[src/rtl/stack_datapath_if.sv]
// Command/result bundle between the stack-machine control unit (master) and the datapath (slave).
// The control unit drives strobes and operands; the datapath returns top-of-stack, ALU result and status.
interface stack_datapath_if #(
    parameter int DATA_RANGE  = 8,
    parameter int STACK_DEPTH = 16,
    parameter int FLAGS_COUNT = 2
);
    localparam int DEPTH_W = $clog2(STACK_DEPTH) + 1;

    logic [DATA_RANGE-1:0]  datapath_in;
    logic                   cache_a_b_not;
    logic                   cache_en;
    logic                   ALUOP;
    logic                   push_result;
    logic                   push_alu;
    logic                   is_data_indirect;
    logic                   pop_operand;
    logic                   write_mem_result;
    logic [DATA_RANGE-1:0]  data_memory_write_addr;

    logic [DATA_RANGE-1:0]  stack_out;
    logic [DATA_RANGE-1:0]  alu_out;
    logic [FLAGS_COUNT-1:0] flags;
    logic [DEPTH_W-1:0]     depth;
    logic                   overflow;
    logic                   underflow;

    modport master (
        output datapath_in, cache_a_b_not, cache_en, ALUOP, push_result, push_alu,
               is_data_indirect, pop_operand, write_mem_result, data_memory_write_addr,
        input  stack_out, alu_out, flags, depth, overflow, underflow
    );

    modport slave (
        input  datapath_in, cache_a_b_not, cache_en, ALUOP, push_result, push_alu,
               is_data_indirect, pop_operand, write_mem_result, data_memory_write_addr,
        output stack_out, alu_out, flags, depth, overflow, underflow
    );
endinterface

[src/rtl/stack_datapath.sv]
// Operand stack, A/B cache, 8-bit add/sub ALU, flags and data memory; stack updates land 1 cycle after the strobe.
// No backpressure: every strobe is acted on; rejected pushes/pops only set the sticky overflow/underflow flags.
module stack_datapath #(
    parameter int DATA_RANGE  = 8,
    parameter int STACK_DEPTH = 16,
    parameter int FLAGS_COUNT = 2
) (
    input  logic              clk,
    input  logic              rst,
    stack_datapath_if.slave   bus
);
    localparam int PTR_W   = $clog2(STACK_DEPTH);
    localparam int DEPTH_W = PTR_W + 1;
    localparam int DMEM_N  = 2 ** DATA_RANGE;

    logic [DATA_RANGE-1:0]  stack_mem [STACK_DEPTH];
    logic [DATA_RANGE-1:0]  dmem      [DMEM_N];

    logic [DEPTH_W-1:0]     sp;
    logic [DATA_RANGE-1:0]  a_reg;
    logic [DATA_RANGE-1:0]  b_reg;
    logic [FLAGS_COUNT-1:0] flags_reg;
    logic                   overflow_reg;
    logic                   underflow_reg;

    logic                   empty;
    logic                   full;
    logic [PTR_W-1:0]       top_idx;
    logic [DATA_RANGE-1:0]  top_val;
    logic [DATA_RANGE-1:0]  alu_val;
    logic [DATA_RANGE-1:0]  push_val;

    logic                   stk_wr_en;
    logic [PTR_W-1:0]       stk_wr_idx;
    logic [DEPTH_W-1:0]     sp_nxt;
    logic                   ovf_set;
    logic                   udf_set;
    logic                   push_taken;

    assign empty   = (sp == '0);
    assign full    = (sp == DEPTH_W'(STACK_DEPTH));
    // When full, the low pointer bits wrap to 0, so minus one still lands on the last entry.
    assign top_idx = sp[PTR_W-1:0] - 1'b1;
    assign top_val = empty ? '0 : stack_mem[top_idx];

    assign alu_val = bus.ALUOP ? (a_reg - b_reg) : (a_reg + b_reg);

    always_comb begin
        push_val = bus.datapath_in;
        if (bus.push_alu) begin
            push_val = alu_val;
        end else if (bus.is_data_indirect) begin
            push_val = dmem[bus.datapath_in];
        end
    end

    // Stack command decode; push+pop on a non-empty stack is an in-place replace of the top.
    always_comb begin
        stk_wr_en  = 1'b0;
        stk_wr_idx = sp[PTR_W-1:0];
        sp_nxt     = sp;
        ovf_set    = 1'b0;
        udf_set    = 1'b0;
        push_taken = 1'b0;
        if (bus.push_result && !bus.pop_operand) begin
            if (full) begin
                ovf_set = 1'b1;
            end else begin
                stk_wr_en  = 1'b1;
                push_taken = 1'b1;
                sp_nxt     = sp + 1'b1;
            end
        end else if (bus.pop_operand && !bus.push_result) begin
            if (empty) begin
                udf_set = 1'b1;
            end else begin
                sp_nxt = sp - 1'b1;
            end
        end else if (bus.push_result && bus.pop_operand) begin
            stk_wr_en  = 1'b1;
            push_taken = 1'b1;
            if (empty) begin
                sp_nxt = sp + 1'b1;
            end else begin
                stk_wr_idx = top_idx;
            end
        end
    end

    always_ff @(posedge clk) begin
        if (rst) begin
            sp            <= '0;
            a_reg         <= '0;
            b_reg         <= '0;
            flags_reg     <= '0;
            overflow_reg  <= 1'b0;
            underflow_reg <= 1'b0;
        end else begin
            sp <= sp_nxt;
            if (bus.cache_en) begin
                if (bus.cache_a_b_not) begin
                    a_reg <= bus.datapath_in;
                end else begin
                    b_reg <= bus.datapath_in;
                end
            end
            if (push_taken && bus.push_alu) begin
                flags_reg <= {push_val[DATA_RANGE-1], (push_val == '0)};
            end
            if (ovf_set) begin
                overflow_reg <= 1'b1;
            end
            if (udf_set) begin
                underflow_reg <= 1'b1;
            end
        end
    end

    // Storage arrays carry no reset; writes are simply suppressed while rst is high.
    always_ff @(posedge clk) begin
        if (!rst && stk_wr_en) begin
            stack_mem[stk_wr_idx] <= push_val;
        end
    end

    always_ff @(posedge clk) begin
        if (!rst && bus.write_mem_result) begin
            dmem[bus.data_memory_write_addr] <= top_val;
        end
    end

    assign bus.stack_out = top_val;
    assign bus.alu_out   = alu_val;
    assign bus.flags     = flags_reg;
    assign bus.depth     = sp;
    assign bus.overflow  = overflow_reg;
    assign bus.underflow = underflow_reg;

endmodule
[src/flat_wrapper.sv]
// flat-port wrapper written by rule: the top's interface ports become plain ports
module stack_datapath_flat 
#(
    parameter int DATA_RANGE  = 8,
    parameter int STACK_DEPTH = 16,
    parameter int FLAGS_COUNT = 2
)
  (clk, rst, bus_datapath_in, bus_cache_a_b_not, bus_cache_en, bus_ALUOP, bus_push_result, bus_push_alu, bus_is_data_indirect, bus_pop_operand, bus_write_mem_result, bus_data_memory_write_addr, bus_stack_out, bus_alu_out, bus_flags, bus_depth, bus_overflow, bus_underflow);
  stack_datapath_if #(.DATA_RANGE(DATA_RANGE), .STACK_DEPTH(STACK_DEPTH), .FLAGS_COUNT(FLAGS_COUNT)) bus_i ();
  input  logic clk;
  input  logic rst;
  input wire logic [$bits(bus_i.datapath_in)-1:0] bus_datapath_in;
  input wire logic [$bits(bus_i.cache_a_b_not)-1:0] bus_cache_a_b_not;
  input wire logic [$bits(bus_i.cache_en)-1:0] bus_cache_en;
  input wire logic [$bits(bus_i.ALUOP)-1:0] bus_ALUOP;
  input wire logic [$bits(bus_i.push_result)-1:0] bus_push_result;
  input wire logic [$bits(bus_i.push_alu)-1:0] bus_push_alu;
  input wire logic [$bits(bus_i.is_data_indirect)-1:0] bus_is_data_indirect;
  input wire logic [$bits(bus_i.pop_operand)-1:0] bus_pop_operand;
  input wire logic [$bits(bus_i.write_mem_result)-1:0] bus_write_mem_result;
  input wire logic [$bits(bus_i.data_memory_write_addr)-1:0] bus_data_memory_write_addr;
  output wire logic [$bits(bus_i.stack_out)-1:0] bus_stack_out;
  output wire logic [$bits(bus_i.alu_out)-1:0] bus_alu_out;
  output wire logic [$bits(bus_i.flags)-1:0] bus_flags;
  output wire logic [$bits(bus_i.depth)-1:0] bus_depth;
  output wire logic [$bits(bus_i.overflow)-1:0] bus_overflow;
  output wire logic [$bits(bus_i.underflow)-1:0] bus_underflow;
  assign bus_i.datapath_in = bus_datapath_in;
  assign bus_i.cache_a_b_not = bus_cache_a_b_not;
  assign bus_i.cache_en = bus_cache_en;
  assign bus_i.ALUOP = bus_ALUOP;
  assign bus_i.push_result = bus_push_result;
  assign bus_i.push_alu = bus_push_alu;
  assign bus_i.is_data_indirect = bus_is_data_indirect;
  assign bus_i.pop_operand = bus_pop_operand;
  assign bus_i.write_mem_result = bus_write_mem_result;
  assign bus_i.data_memory_write_addr = bus_data_memory_write_addr;
  assign bus_stack_out = bus_i.stack_out;
  assign bus_alu_out = bus_i.alu_out;
  assign bus_flags = bus_i.flags;
  assign bus_depth = bus_i.depth;
  assign bus_overflow = bus_i.overflow;
  assign bus_underflow = bus_i.underflow;
  stack_datapath #(.DATA_RANGE(DATA_RANGE), .STACK_DEPTH(STACK_DEPTH), .FLAGS_COUNT(FLAGS_COUNT)) u_core (.clk(clk), .rst(rst), .bus(bus_i));
endmodule
[config.mk]
export PLATFORM = ihp-sg13g2
export DESIGN_NAME = stack_datapath_flat
export DESIGN_NICKNAME = d
export VERILOG_FILES = /design/src/rtl/stack_datapath_if.sv /design/src/rtl/stack_datapath.sv /design/src/flat_wrapper.sv
export SDC_FILE = /design/constraint.sdc
export NUM_CORES = 2
export LEC_CHECK = 0
export CAP_MARGIN = 30
export CORE_MARGIN = 18
export CORE_UTILIZATION = 60
export DETAILED_ROUTE_END_ITERATION = 6
export DONT_BUFFER_PORTS = 1
export GPL_TIMING_DRIVEN = 0
export HOLD_SLACK_MARGIN = 0.06
export PLACE_DENSITY = 0.8
export SLEW_MARGIN = 20
export SYNTH_ARGS = -nofsm -noshare
export SYNTH_HDL_FRONTEND = slang
export SYNTH_SLANG_ARGS = --single-unit
[constraint.sdc]
create_clock -name clk -period 3.5 [get_ports clk]
set_input_delay 0.7 -clock clk [delete_from_list [all_inputs] [get_ports clk]]
set_output_delay 0.7 -clock clk [all_outputs]
set_load 0.1 [all_outputs]
[ihp-sg13g2_excerpts/config.mk]
# Some lines of ihp-sg13g2/config.mk
# The design's config.mk overrides what is set with ?=.
export DONT_USE_CELLS += \
sg13g2_lgcp_1 \
sg13g2_sighold \
sg13g2_slgcp_1 \
sg13g2_dfrbp_2
export CORE_MARGIN ?= 17.5
export PLACE_DENSITY ?= 0.65
export MIN_ROUTING_LAYER    ?= Metal2
export MAX_ROUTING_LAYER    ?= Metal5
[ihp-sg13g2_excerpts/tech.lef]
# Some lines of ihp-sg13g2/lef/sg13g2_tech.lef
LAYER Metal2
  TYPE ROUTING ;
  DIRECTION VERTICAL ;
  PITCH 0.48 ;
  WIDTH 0.20 ;
END Metal2
LAYER Metal3
  TYPE ROUTING ;
  DIRECTION HORIZONTAL ;
  PITCH 0.42 ;
  WIDTH 0.20 ;
END Metal3
LAYER Metal4
  TYPE ROUTING ;
  DIRECTION VERTICAL ;
  PITCH 0.48 ;
  WIDTH 0.20 ;
END Metal4
LAYER Metal5
  TYPE ROUTING ;
  DIRECTION HORIZONTAL ;
  PITCH 0.42 ;
  WIDTH 0.20 ;
END Metal5
# Some lines of ihp-sg13g2/lef/sg13g2_stdcell.lef
SITE CoreSite
  CLASS CORE ;
  SIZE 0.48 BY 3.78 ;
END CoreSite
[ihp-sg13g2_excerpts/setRC.tcl]
# Some lines of ihp-sg13g2/setRC.tcl
# Resistance in kohm and capacitance in pF, per um of wire. Final timing uses extracted values instead.
set_layer_rc -layer Metal2 -resistance 2.53519E-03 -capacitance 1.69121E-04
set_layer_rc -layer Metal3 -resistance 1.54329E-03 -capacitance 1.82832E-04
set_layer_rc -layer Metal4 -resistance 6.31424E-04 -capacitance 1.66454E-04
set_layer_rc -layer Metal5 -resistance 6.84051E-04 -capacitance 8.57431E-05
set_wire_rc -signal -resistance 2.07259E-03 -capacitance 1.73072E-04
set_wire_rc -clock -resistance 2.48603E-03 -capacitance 1.44812E-04
[ihp-sg13g2_excerpts/cells.lib]
/* Parts of the Liberty data used for synthesis and timing (excerpt, values as in the source). It
   holds, for a selection of cell families, the type with the most total area after synthesis. Some
   cells of the worst setup path after layout are included. Delay tables are given for some arcs of
   that path, cut to the rows and columns near its slews and loads. Where several tables fit an
   arc's edges, the slowest sets its delay; tables that set no delay on this path are left out. The
   other tables are samples, cut to their first index points. Everything else is left out. */
/* ihp-sg13g2/lib/sg13g2_stdcell_typ_1p20V_25C.lib */
library (sg13g2_stdcell_typ_1p20V_25C) {
  delay_model : table_lookup;
  capacitive_load_unit (1,pf);
  leakage_power_unit : "1pW";
  time_unit : "1ns";
  voltage_unit : "1V";
  nom_temperature : 25;
  nom_voltage : 1.2;
  operating_conditions (sg13g2_stdcell_typ_1p20V_25C) {
    process : 1;
    temperature : 25;
    voltage : 1.2;
  }
  power_lut_template (POWER_7x7ds1) {
    variable_1 : input_transition_time;
    variable_2 : total_output_net_capacitance;
  }
  lu_table_template (TIMING_DELAY_7x7ds1) {
    variable_1 : input_net_transition;
    variable_2 : total_output_net_capacitance;
  }
  power_lut_template (passive_POWER_7x1ds1) {
    variable_1 : input_transition_time;
  }
  cell (sg13g2_a22oi_1) {
    area : 10.8486;
    pin (Y) {
      direction : "output";
      function : "!((A1*A2)+(B1*B2))";
      timing () {
        related_pin : "A1";
        timing_sense : negative_unate;
        timing_type : combinational;
        when : "(A2 * B1)";
        cell_fall (TIMING_DELAY_7x7ds1) {
          index_1 ("0.0966, 0.174, 0.3294, 0.6408");
          index_2 ("0.001, 0.0234");
          values ( \
            "0.0760862, 0.181709", \
            "0.0964667, 0.219119", \
            "0.125164, 0.278817", \
            "0.165257, 0.368365" \
          );
        }
      }
    }
    pin (A1) {
      direction : "input";
      capacitance : 0.00310361;
    }
    pin (A2) {
      direction : "input";
      capacitance : 0.00309569;
    }
    pin (B1) {
      direction : "input";
      capacitance : 0.00303787;
    }
    pin (B2) {
      direction : "input";
      capacitance : 0.00301539;
    }
  }
  cell (sg13g2_and3_2) {
    area : 12.7008;
    pin (X) {
      direction : "output";
      function : "(A*B*C)";
      timing () {
        related_pin : "B";
        timing_sense : positive_unate;
        timing_type : combinational;
        cell_fall (TIMING_DELAY_7x7ds1) {
          index_1 ("0.174, 0.3294, 0.6408");
          index_2 ("0.001, 0.0468");
          values ( \
            "0.146979, 0.216022", \
            "0.18969, 0.263063", \
            "0.249713, 0.332529" \
          );
        }
      }
    }
    pin (A) {
      direction : "input";
      capacitance : 0.00255446;
    }
    pin (B) {
      direction : "input";
      capacitance : 0.00252396;
    }
    pin (C) {
      direction : "input";
      capacitance : 0.00252784;
    }
  }
  cell (sg13g2_buf_16) {
    area : 45.36;
    pin (X) {
      direction : "output";
      function : "A";
      timing () {
        related_pin : "A";
        timing_sense : positive_unate;
        timing_type : combinational;
        cell_rise (TIMING_DELAY_7x7ds1) {
          index_1 ("0.0186, 0.0966");
          index_2 ("0.001, 0.3744");
          values ( \
            "0.0559696, 0.129942", \
            "0.09361, 0.168776" \
          );
        }
      }
    }
    pin (A) {
      direction : "input";
      capacitance : 0.0170499;
    }
  }
  cell (sg13g2_buf_2) {
    area : 9.072;
    cell_leakage_power : 181.545;
    pin (X) {
      direction : "output";
      function : "A";
    }
    pin (A) {
      direction : "input";
      capacitance : 0.00261926;
    }
  }
  cell (sg13g2_dfrbpq_1) {
    area : 48.9888;
    cell_leakage_power : 510.516;
    pin (Q) {
      direction : "output";
      function : "IQ";
    }
    pin (CLK) {
      direction : "input";
      capacitance : 0.00276968;
      internal_power () {
        rise_power (passive_POWER_7x1ds1) {
          index_1 ("0.0186, 0.0966");
          values ( \
            "0.0110468, 0.0106605" \
          );
        }
      }
    }
    pin (D) {
      direction : "input";
      capacitance : 0.00141962;
    }
    pin (RESET_B) {
      direction : "input";
      capacitance : 0.00508666;
    }
    ff (IQ,IQN) {
      clear : "RESET_B'";
      clocked_on : "CLK";
      next_state : "D";
    }
  }
  cell (sg13g2_mux2_1) {
    area : 18.144;
    cell_leakage_power : 246.339;
    pin (X) {
      direction : "output";
      function : "(!S*A0)+(S*A1)";
      timing () {
        related_pin : "A1";
        timing_sense : positive_unate;
        timing_type : combinational;
        cell_rise (TIMING_DELAY_7x7ds1) {
          index_1 ("0.0966, 0.174");
          index_2 ("0.001, 0.0234");
          values ( \
            "0.10688, 0.181721", \
            "0.128941, 0.206308" \
          );
        }
      }
      internal_power () {
        related_pin : "S";
        rise_power (POWER_7x7ds1) {
          index_1 ("0.0186, 0.0966, 0.174");
          index_2 ("0.001, 0.0234");
          values ( \
            "0.00907677, 0.00945737", \
            "0.00898543, 0.00934673", \
            "0.00895423, 0.00924473" \
          );
        }
      }
    }
    pin (A0) {
      direction : "input";
      capacitance : 0.00278055;
    }
    pin (A1) {
      direction : "input";
      capacitance : 0.00288461;
    }
    pin (S) {
      direction : "input";
      capacitance : 0.00505031;
    }
  }
  cell (sg13g2_nand2_1) {
    area : 7.2576;
    cell_leakage_power : 81.2456;
    pin (Y) {
      direction : "output";
      function : "!(A*B)";
    }
    pin (A) {
      direction : "input";
      capacitance : 0.00288593;
    }
    pin (B) {
      direction : "input";
      capacitance : 0.00297812;
    }
  }
  cell (sg13g2_nand4_1) {
    area : 10.8864;
    pin (Y) {
      direction : "output";
      function : "!(A*B*C*D)";
      timing () {
        related_pin : "D";
        timing_sense : negative_unate;
        timing_type : combinational;
        cell_fall (TIMING_DELAY_7x7ds1) {
          index_1 ("0.0966, 0.174, 0.3294");
          index_2 ("0.001, 0.0234, 0.039, 0.0648");
          values ( \
            "0.108794, 0.289985, 0.412895, 0.615797", \
            "0.1265, 0.313436, 0.436884, 0.639755", \
            "0.15249, 0.354015, 0.480567, 0.684932" \
          );
        }
      }
    }
    pin (A) {
      direction : "input";
      capacitance : 0.00287103;
    }
    pin (B) {
      direction : "input";
      capacitance : 0.00301034;
    }
    pin (C) {
      direction : "input";
      capacitance : 0.00302907;
    }
    pin (D) {
      direction : "input";
      capacitance : 0.00299934;
    }
  }
  cell (sg13g2_nor2b_1) {
    area : 9.072;
    pin (Y) {
      direction : "output";
      function : "!(A+!B_N)";
      timing () {
        related_pin : "A";
        timing_sense : negative_unate;
        timing_type : combinational;
        cell_rise (TIMING_DELAY_7x7ds1) {
          index_1 ("0.0966, 0.174");
          index_2 ("0.001, 0.0234, 0.039");
          values ( \
            "0.0582541, 0.20336, 0.293643", \
            "0.0706163, 0.236802, 0.328509" \
          );
        }
      }
    }
    pin (A) {
      direction : "input";
      capacitance : 0.00292348;
    }
    pin (B_N) {
      direction : "input";
      capacitance : 0.00226593;
    }
  }
  cell (sg13g2_o21ai_1) {
    area : 9.072;
    pin (Y) {
      direction : "output";
      function : "!((A1+A2)*B1)";
      timing () {
        related_pin : "A1";
        timing_sense : negative_unate;
        timing_type : combinational;
        cell_rise (TIMING_DELAY_7x7ds1) {
          index_1 ("0.0186, 0.0966");
          index_2 ("0.0234, 0.039, 0.0648");
          values ( \
            "0.223627, 0.330984, 0.508018", \
            "0.256032, 0.363672, 0.540956" \
          );
        }
      }
    }
    pin (A1) {
      direction : "input";
      capacitance : 0.00337155;
    }
    pin (A2) {
      direction : "input";
      capacitance : 0.0033406;
    }
    pin (B1) {
      direction : "input";
      capacitance : 0.00320963;
    }
  }
}
Yosys cells after proc, flatten, opt, wreduce, memory -nomap -nowiden
Memory sizes are Yosys's and may differ from the RTL's.
Cells that the tools add are included.
{"block": "word_totals", "out_inout_bits": 25, "mem_bits_rw": 2176, "input_bits": 26, "mem_count": 2, "elab_cells": 60, "regBits": 25}
{"memory": "u_core.dmem", "depth": 256, "width": 8, "read_ports": 1, "rd_ports_with_merged_regs": 0, "write_ports": 1, "line_no": "stack_datapath.sv:17", "rtl": "logic [DATA_RANGE-1:0] dmem [DMEM_N];"}
{"memory": "u_core.stack_mem", "depth": 16, "width": 8, "read_ports": 1, "rd_ports_with_merged_regs": 0, "write_ports": 1, "line_no": "stack_datapath.sv:16", "rtl": "logic [DATA_RANGE-1:0] stack_mem [STACK_DEPTH];"}
{"block": "classes", "add_sub_neg": 5, "n_eq_ne": 3, "muxes": 27, "n_bitwise": 1, "reduce_logical": 16}
{"cell": "$mux 8", "n": 4}
{"cell": "$mux 5", "n": 6}
{"cell": "$mux 4", "n": 4}
{"cell": "$mux 1", "n": 13}
{"cell": "$add 8x8->8", "n": 1}
{"cell": "$logic_not 8->1", "n": 1}
{"cell": "$sub 8x8->8", "n": 1}
{"cell": "$logic_and 1x1->1", "n": 6}
{"cell": "$reduce_bool 3->1", "n": 2}
{"cell": "$add 5x1->5 const B", "n": 1}
{"cell": "$eq 5x5->1 const B", "n": 1}
{"cell": "$logic_not 5->1", "n": 1}
{"cell": "$sub 5x1->5 const B", "n": 1}
{"cell": "$reduce_and 2->1", "n": 2}
{"cell": "$reduce_and 4->1", "n": 1}
{"cell": "$sub 4x1->4 const B", "n": 1}
{"cell": "$logic_not 1->1", "n": 3}
{"cell": "$ne 3x3->1 const B", "n": 1}
{"cell": "$ne 2x2->1 const B", "n": 1}
{"cell": "$not 1->1", "n": 1}

Logic depth before layout (Yosys ltp)
{"block": "depth", "word_depth": 7, "mapped_depth": 18, "ltp_nobuf": 10}

Worst setup path before layout
OpenSTA, ideal clock, no wires.
{"block": "synth_path", "path_type": "input -> output", "start": "in bus_ALUOP", "end": "out bus_alu_out[6]", "cell_stages": 11, "slack_ns": 0.527, "t_arrival_ns": 2.273, "path_cell_list": "buf_16 buf_16 or3_1 buf_1 nand4_1 and4_1 buf_8 a21o_1 nand4_1 buf_4 xnor2_1"}
{"block": "synth_between", "elab_chain_len": 1}
{"item": "from (decl)", "line_no": "flat_wrapper.sv:15", "rtl": "input wire logic [$bits(bus_i.ALUOP)-1:0] bus_ALUOP;"}
{"item": "$mux 8", "line_no": "stack_datapath.sv:46", "rtl": "assign alu_val = bus.ALUOP ? (a_reg - b_reg) : (a_reg + b_reg);"}
{"item": "to (decl)", "line_no": "flat_wrapper.sv:23", "rtl": "output wire logic [$bits(bus_i.alu_out)-1:0] bus_alu_out;"}
No other way between the ends.

Worst setup path after layout
{"block": "layout_path", "start": "in bus_datapath_in[3]", "end": "mem u_core.stack_mem[15][7]"}
{"block": "layout_between", "elab_chain_len": 3}
{"item": "from (decl)", "line_no": "flat_wrapper.sv:12", "rtl": "input wire logic [$bits(bus_i.datapath_in)-1:0] bus_datapath_in;"}
{"item": "$mem_v2 256x8"}
{"item": "$mux 8", "line_no": "stack_datapath.sv:52", "rtl": "end else if (bus.is_data_indirect) begin"}
{"item": "$mux 8", "line_no": "stack_datapath.sv:50", "rtl": "if (bus.push_alu) begin"}
{"item": "to (decl)", "line_no": "stack_datapath.sv:16"}
No other way between the ends.

The excerpt's cells in the synthesized netlist
{"lib_cell": "dfrbpq_1", "n": 2201, "area_um2": 107824.3}
{"lib_cell": "mux2_1", "n": 1971, "area_um2": 35761.8}
{"lib_cell": "nand2_1", "n": 558, "area_um2": 4049.7}
{"lib_cell": "buf_2", "n": 404, "area_um2": 3665.1}
{"lib_cell": "o21ai_1", "n": 341, "area_um2": 3093.6}
{"lib_cell": "a22oi_1", "n": 122, "area_um2": 1323.5}
{"lib_cell": "nor2b_1", "n": 63, "area_um2": 571.5}
{"lib_cell": "nand4_1", "n": 45, "area_um2": 489.9}
{"lib_cell": "buf_16", "n": 3, "area_um2": 136.1}
{"lib_cell": "types not in the excerpt (29)", "n": 1793, "area_um2": 33762.4}
{"lib_cell": "all cells", "n": 7501, "area_um2": 190677.9}

Slew, load and delay along the final worst setup path
Extracted parasitics: loads include the wires, and delays are computed at the effective capacitance, not at the whole load.
{"block": "layout_launch", "path_type": "input -> register", "input_arrival_ns": 0.7000}
{"lib_cell": "buf_2", "arc": "A to X", "edge_in_out": "fall to fall", "wire_delay_in_ns": 0.0000, "input_transition_ns": 0.0001, "load_pF": 0.0552, "arc_delay_ns": 0.1210}
{"lib_cell": "buf_8", "arc": "A to X", "edge_in_out": "fall to fall", "wire_delay_in_ns": 0.0038, "input_transition_ns": 0.0936, "load_pF": 0.0844, "arc_delay_ns": 0.1242}
{"lib_cell": "buf_2", "arc": "A to X", "edge_in_out": "fall to fall", "wire_delay_in_ns": 0.0024, "input_transition_ns": 0.0493, "load_pF": 0.0700, "arc_delay_ns": 0.1617}
{"lib_cell": "nor2b_1", "arc": "A to Y", "edge_in_out": "fall to rise", "wire_delay_in_ns": 0.0030, "input_transition_ns": 0.1154, "load_pF": 0.0049, "arc_delay_ns": 0.0873}
{"lib_cell": "buf_2", "arc": "A to X", "edge_in_out": "rise to rise", "wire_delay_in_ns": 0.0000, "input_transition_ns": 0.0736, "load_pF": 0.0671, "arc_delay_ns": 0.1791}
{"lib_cell": "buf_2", "arc": "A to X", "edge_in_out": "rise to rise", "wire_delay_in_ns": 0.0035, "input_transition_ns": 0.1433, "load_pF": 0.0792, "arc_delay_ns": 0.2232}
{"lib_cell": "buf_4", "arc": "A to X", "edge_in_out": "rise to rise", "wire_delay_in_ns": 0.0023, "input_transition_ns": 0.1677, "load_pF": 0.1799, "arc_delay_ns": 0.2704}
{"lib_cell": "a22oi_1", "arc": "A1 to Y", "edge_in_out": "rise to fall", "wire_delay_in_ns": 0.0215, "input_transition_ns": 0.1942, "load_pF": 0.0138, "arc_delay_ns": 0.1723}
{"lib_cell": "nand3_1", "arc": "B to Y", "edge_in_out": "fall to rise", "wire_delay_in_ns": 0.0002, "input_transition_ns": 0.1286, "load_pF": 0.0341, "arc_delay_ns": 0.1818}
{"lib_cell": "nand4_1", "arc": "D to Y", "edge_in_out": "rise to fall", "wire_delay_in_ns": 0.0019, "input_transition_ns": 0.2366, "load_pF": 0.0355, "arc_delay_ns": 0.4260}
{"lib_cell": "and3_2", "arc": "B to X", "edge_in_out": "fall to fall", "wire_delay_in_ns": 0.0014, "input_transition_ns": 0.4363, "load_pF": 0.0190, "arc_delay_ns": 0.2401}
{"lib_cell": "o21ai_1", "arc": "A1 to Y", "edge_in_out": "fall to rise", "wire_delay_in_ns": 0.0006, "input_transition_ns": 0.0562, "load_pF": 0.0390, "arc_delay_ns": 0.3460}
{"lib_cell": "o21ai_1", "arc": "B1 to Y", "edge_in_out": "rise to fall", "wire_delay_in_ns": 0.0024, "input_transition_ns": 0.4048, "load_pF": 0.0078, "arc_delay_ns": 0.1382}
{"lib_cell": "nor3_2", "arc": "C to Y", "edge_in_out": "fall to rise", "wire_delay_in_ns": 0.0001, "input_transition_ns": 0.1127, "load_pF": 0.0172, "arc_delay_ns": 0.1488}
{"lib_cell": "buf_8", "arc": "A to X", "edge_in_out": "rise to rise", "wire_delay_in_ns": 0.0004, "input_transition_ns": 0.1471, "load_pF": 0.0718, "arc_delay_ns": 0.1375}
{"lib_cell": "buf_16", "arc": "A to X", "edge_in_out": "rise to rise", "wire_delay_in_ns": 0.0007, "input_transition_ns": 0.0517, "load_pF": 0.0379, "arc_delay_ns": 0.0790}
{"lib_cell": "buf_2", "arc": "A to X", "edge_in_out": "rise to rise", "wire_delay_in_ns": 0.0004, "input_transition_ns": 0.0245, "load_pF": 0.0585, "arc_delay_ns": 0.1440}
{"lib_cell": "mux2_1", "arc": "A1 to X", "edge_in_out": "rise to rise", "wire_delay_in_ns": 0.0017, "input_transition_ns": 0.1256, "load_pF": 0.0081, "arc_delay_ns": 0.1392}
{"block": "layout_capture", "t_arrival_ns": 4.0664, "required_ns": 3.8318, "slack_ns": -0.2347}

==> results.py <==
metrics = {
    "floorplanning": {
        "dieHeight_um": 600,
        "boundaryPins": 51,
        "core-area_mm2": 0.315,
        "n_tap_cell": 0,
        "dieWidth_um": 600,
        "start_util_pct": 60.5,
        "rows": 148,
        "die_area_mm2": 0.360,
    },
    "finish": {
        "post-route-util_pct": 74.3,
        "regArea_mm2": 0.108,
        "top_regs": "u_core.dmem x2048, u_core.stack_mem x128",
        "final_design_area_no_fill_mm2": 0.234,
        "mostFrequentLayoutCells": "tiehi, dfrbpq_1, mux2_1",
        "fillerInstances": 11700,
        "multiInputGateArea_mm2": 0.0726,
        "largest-register": "u_core.dmem",
        "finalNetCount": 10900,
        "layout_commonest_cell": "tiehi",
        "largest_register_ff_count": 2048,
        "drive_gt1_share_pct": 12.2,
        "syn2layout_area_growth_pct": 22.7,
    },
    "place": {
        "dp_slack_ps": -3450,
        "place.port_buffers": 0,
        "gp_congestion": 0.653,
        "dpl_cell_area_mm2": 0.213,
        "place_hpwl_um": 517000,
    },
    "synth": {
        "yosysTopAreaCellShare_pct": 56.5,
        "synth_area_leaders": "dfrbpq_1, mux2_1, mux4_1",
        "yosysWarnings": 1,
        "postSynthAreaPerCell_um2": 25.4,
        "synthDistinctLibCells": 38,
        "syn-cell-area_mm2": 0.191,
        "synth_cells": 7501,
        "ys.flop_type": "dfrbpq_1",
        "synth_area_leader_cell": "dfrbpq_1",
        "ys_ff_latch": 2201,
        "ys_seq_area_share_pct": 56.5,
    },
    "drt": {
        "drt_iter0_markers": 11900,
        "drt_pre_antenna_iters": 5,
        "postRouteAntennaNets": 0,
        "vias_per_cell": 7.56,
        "metal4WireLength_um": 101000,
        "wl_per_cell_um": 60.4,
        "vias": 82200,
        "drt_wl_total_um": 657000,
        "metal2Wirelength_um": 256000,
        "top_layer_used": "Metal5",
        "wl_metal3_um": 283000,
        "drc": 0,
    },
    "sta": {
        "period_share_pct": 107,
        "finalSetupViolCount": 270,
        "setup_ws_ps": -235,
        "worstMarginPinSlew_ps": 1050,
        "clock.fmax_mhz": 268,
        "rsz0062_at_grt": "true",
        "setup-tns-final_ps": -23500,
        "finalCriticalPeriod_ps": 3730,
        "finalHoldWorstSlack_ps": 284,
        "finClkSkew_ps": 24.6,
        "hold_violations": 0,
        "finalMaxSlewViolations": 0,
        "slew_headroom_pct": 58.3,
        "drv_fanout": 2,
    },
    "outcome": {
        "status": "finished with violations",
        "violations": "fanout limit, setup timing",
    },
    "clocking": {
        "clk_pin_slew_worst_paths_ps": 20,
        "clockBufferDepth": 4,
        "cts_tree": "done",
        "cts_root_buffer": "buf_16",
        "cts.sinks": 2201,
        "cts_buffers": 357,
        "clock_latency_ps": 480,
        "h-tree-depth": 6,
        "cts_hold_repair.buffers": 0,
    },
    "setup_path": {
        "end_kind": "flip-flop",
        "cp.arrival_ps": 4070,
        "critPathMaxFanout": 8,
        "start_kind": "input port",
        "r2r_setup_slack_ps": 180,
        "cp_data_required_time_ps": 3830,
        "worstSetupPathType": "input port to flip-flop",
    },
    "power": {
        "leakage_nw": 7000,
        "seqPwrFrac_pct": 49.3,
        "p_sw_share_pct": 23.4,
        "p_int_w": 0.0557,
        "powerDensity_mw_per_mm2": 311,
        "ir_drop_mv": 26.5,
        "p_clk_share_pct": 34.5,
        "share_comb_of_total_power_pct": 16.2,
        "switching_power_w": 0.0170,
    },
    "global_routing": {
        "first_global_vias": 75500,
        "grt_max_degree": 17,
        "grt_pass1_wl_um": 850000,
        "grt_antenna_before_repair": 17,
        "grt.overflow.total": 0,
        "grt.total_usage_pct": 22.7,
    },
    "worst_hold_path": {
        "hold_class": "flip-flop to flip-flop",
    },
    "flow_run": {
        "cap_violations": 0,
    },
}
## final timing paths
| check | from | to | depth (start not counted) |
|---|---|---|---|
| setup / recovery | bus_datapath_in[3] | u_core.stack_mem[15][7] | 18 |
| hold / removal | u_core.stack_mem[10][2] | u_core.stack_mem[10][2] | 2 |
| hold reg to reg | u_core.stack_mem[10][2] | u_core.stack_mem[10][2] | 2 |
| setup reg to reg | u_core.bus.depth[1] | u_core.dmem[241][2] | 17 |
## cells by family (layout without fill, tap and decap cells)
family | after synthesis | after routing | share of synthesized area [%]
muxes | 2504 | 2504 | 29.4
other | 1 | 2208 | 0.00381
and+or+nand+nor | 1181 | 1181 | 5.08
DFF | 2201 | 2201 | 56.5
buffers and inverters | 933 | 2105 | 5.45
xor gates and xnor gates | 27 | 27 | 0.206
AOI/OAI and AO/OA | 654 | 654 | 3.31
## worst max-delay path: stages
cell and delay (ps):
buf_2 120, buf_8 120, buf_2 160, nor2b_1 90, buf_2 180, buf_2 220
buf_4 270, a22oi_1 170, nand3_1 180, nand4_1 430, and3_2 240, o21ai_1 350
o21ai_1 140, nor3_2 150, buf_8 140, buf_16 80, buf_2 140, mux2_1 140
## synth_stat cells, types with 63 or more instances
cell,count
dfrbpq_1,2201
mux2_1,1971
nand2_1,558
mux4_1,533
buf_2,404
o21ai_1,341
buf_1,231
nor2_1,168
a21oi_1,160
buf_4,155
a22oi_1,122
buf_8,105
and2_1,91
nand2b_1,75
nor2b_1,63
## layout make-up
type / instances / share of cell area (%)
repair buffers: 772 / 3.42
plain buffers: 895 / 4.71
inverters: 35 / 0.0954
diodes: 7 / 0.0163
tie cells: 2201 / 6.83
clock buffers: 402 / 7.79
flip-flops and latches: 2201 / 46.1
clock inverters: 1 / 0.00310
multi-input cells: 4366 / 31.0
## per-layer routing
layer / vias to the layer above / track usage [%]
Metal1: 33900 / -
Metal3: 7556 / 36.2
Metal4: 1026 / 6.53
Metal5: - / 1.27
Metal2: 39700 / 48.3
## repair_timing
action                                  4_1_cts  5_1_grt
pin swaps                                    32       27
cloned                                        0        0
setup buffers                                15        8
gates resized for setup                     398       66
endpoints found under the setup margin      375       76
## power groups by stage
stage	sequential, W	clock [W]	combinational [W]
2_1_floorplan	0.0360	0	0.00531
3_3_place_gp	0.0361	0	0.00903
3_5_place_dp	0.0361	0	0.0106
4_1_cts	0.0358	0.0247	0.0110
5_1_grt	0.0359	0.0256	0.0119
6_report	0.0359	0.0251	0.0118
## metrics by stage
stage	instances	power [W]
after floorplan	9701	0.0413
after global placement	9701	0.0451
after detailed placement	10500	0.0467
after CTS	10900	0.0715
after global routing	10900	0.0734
final	10900	0.0727
(Power assumes the default switching activity.)
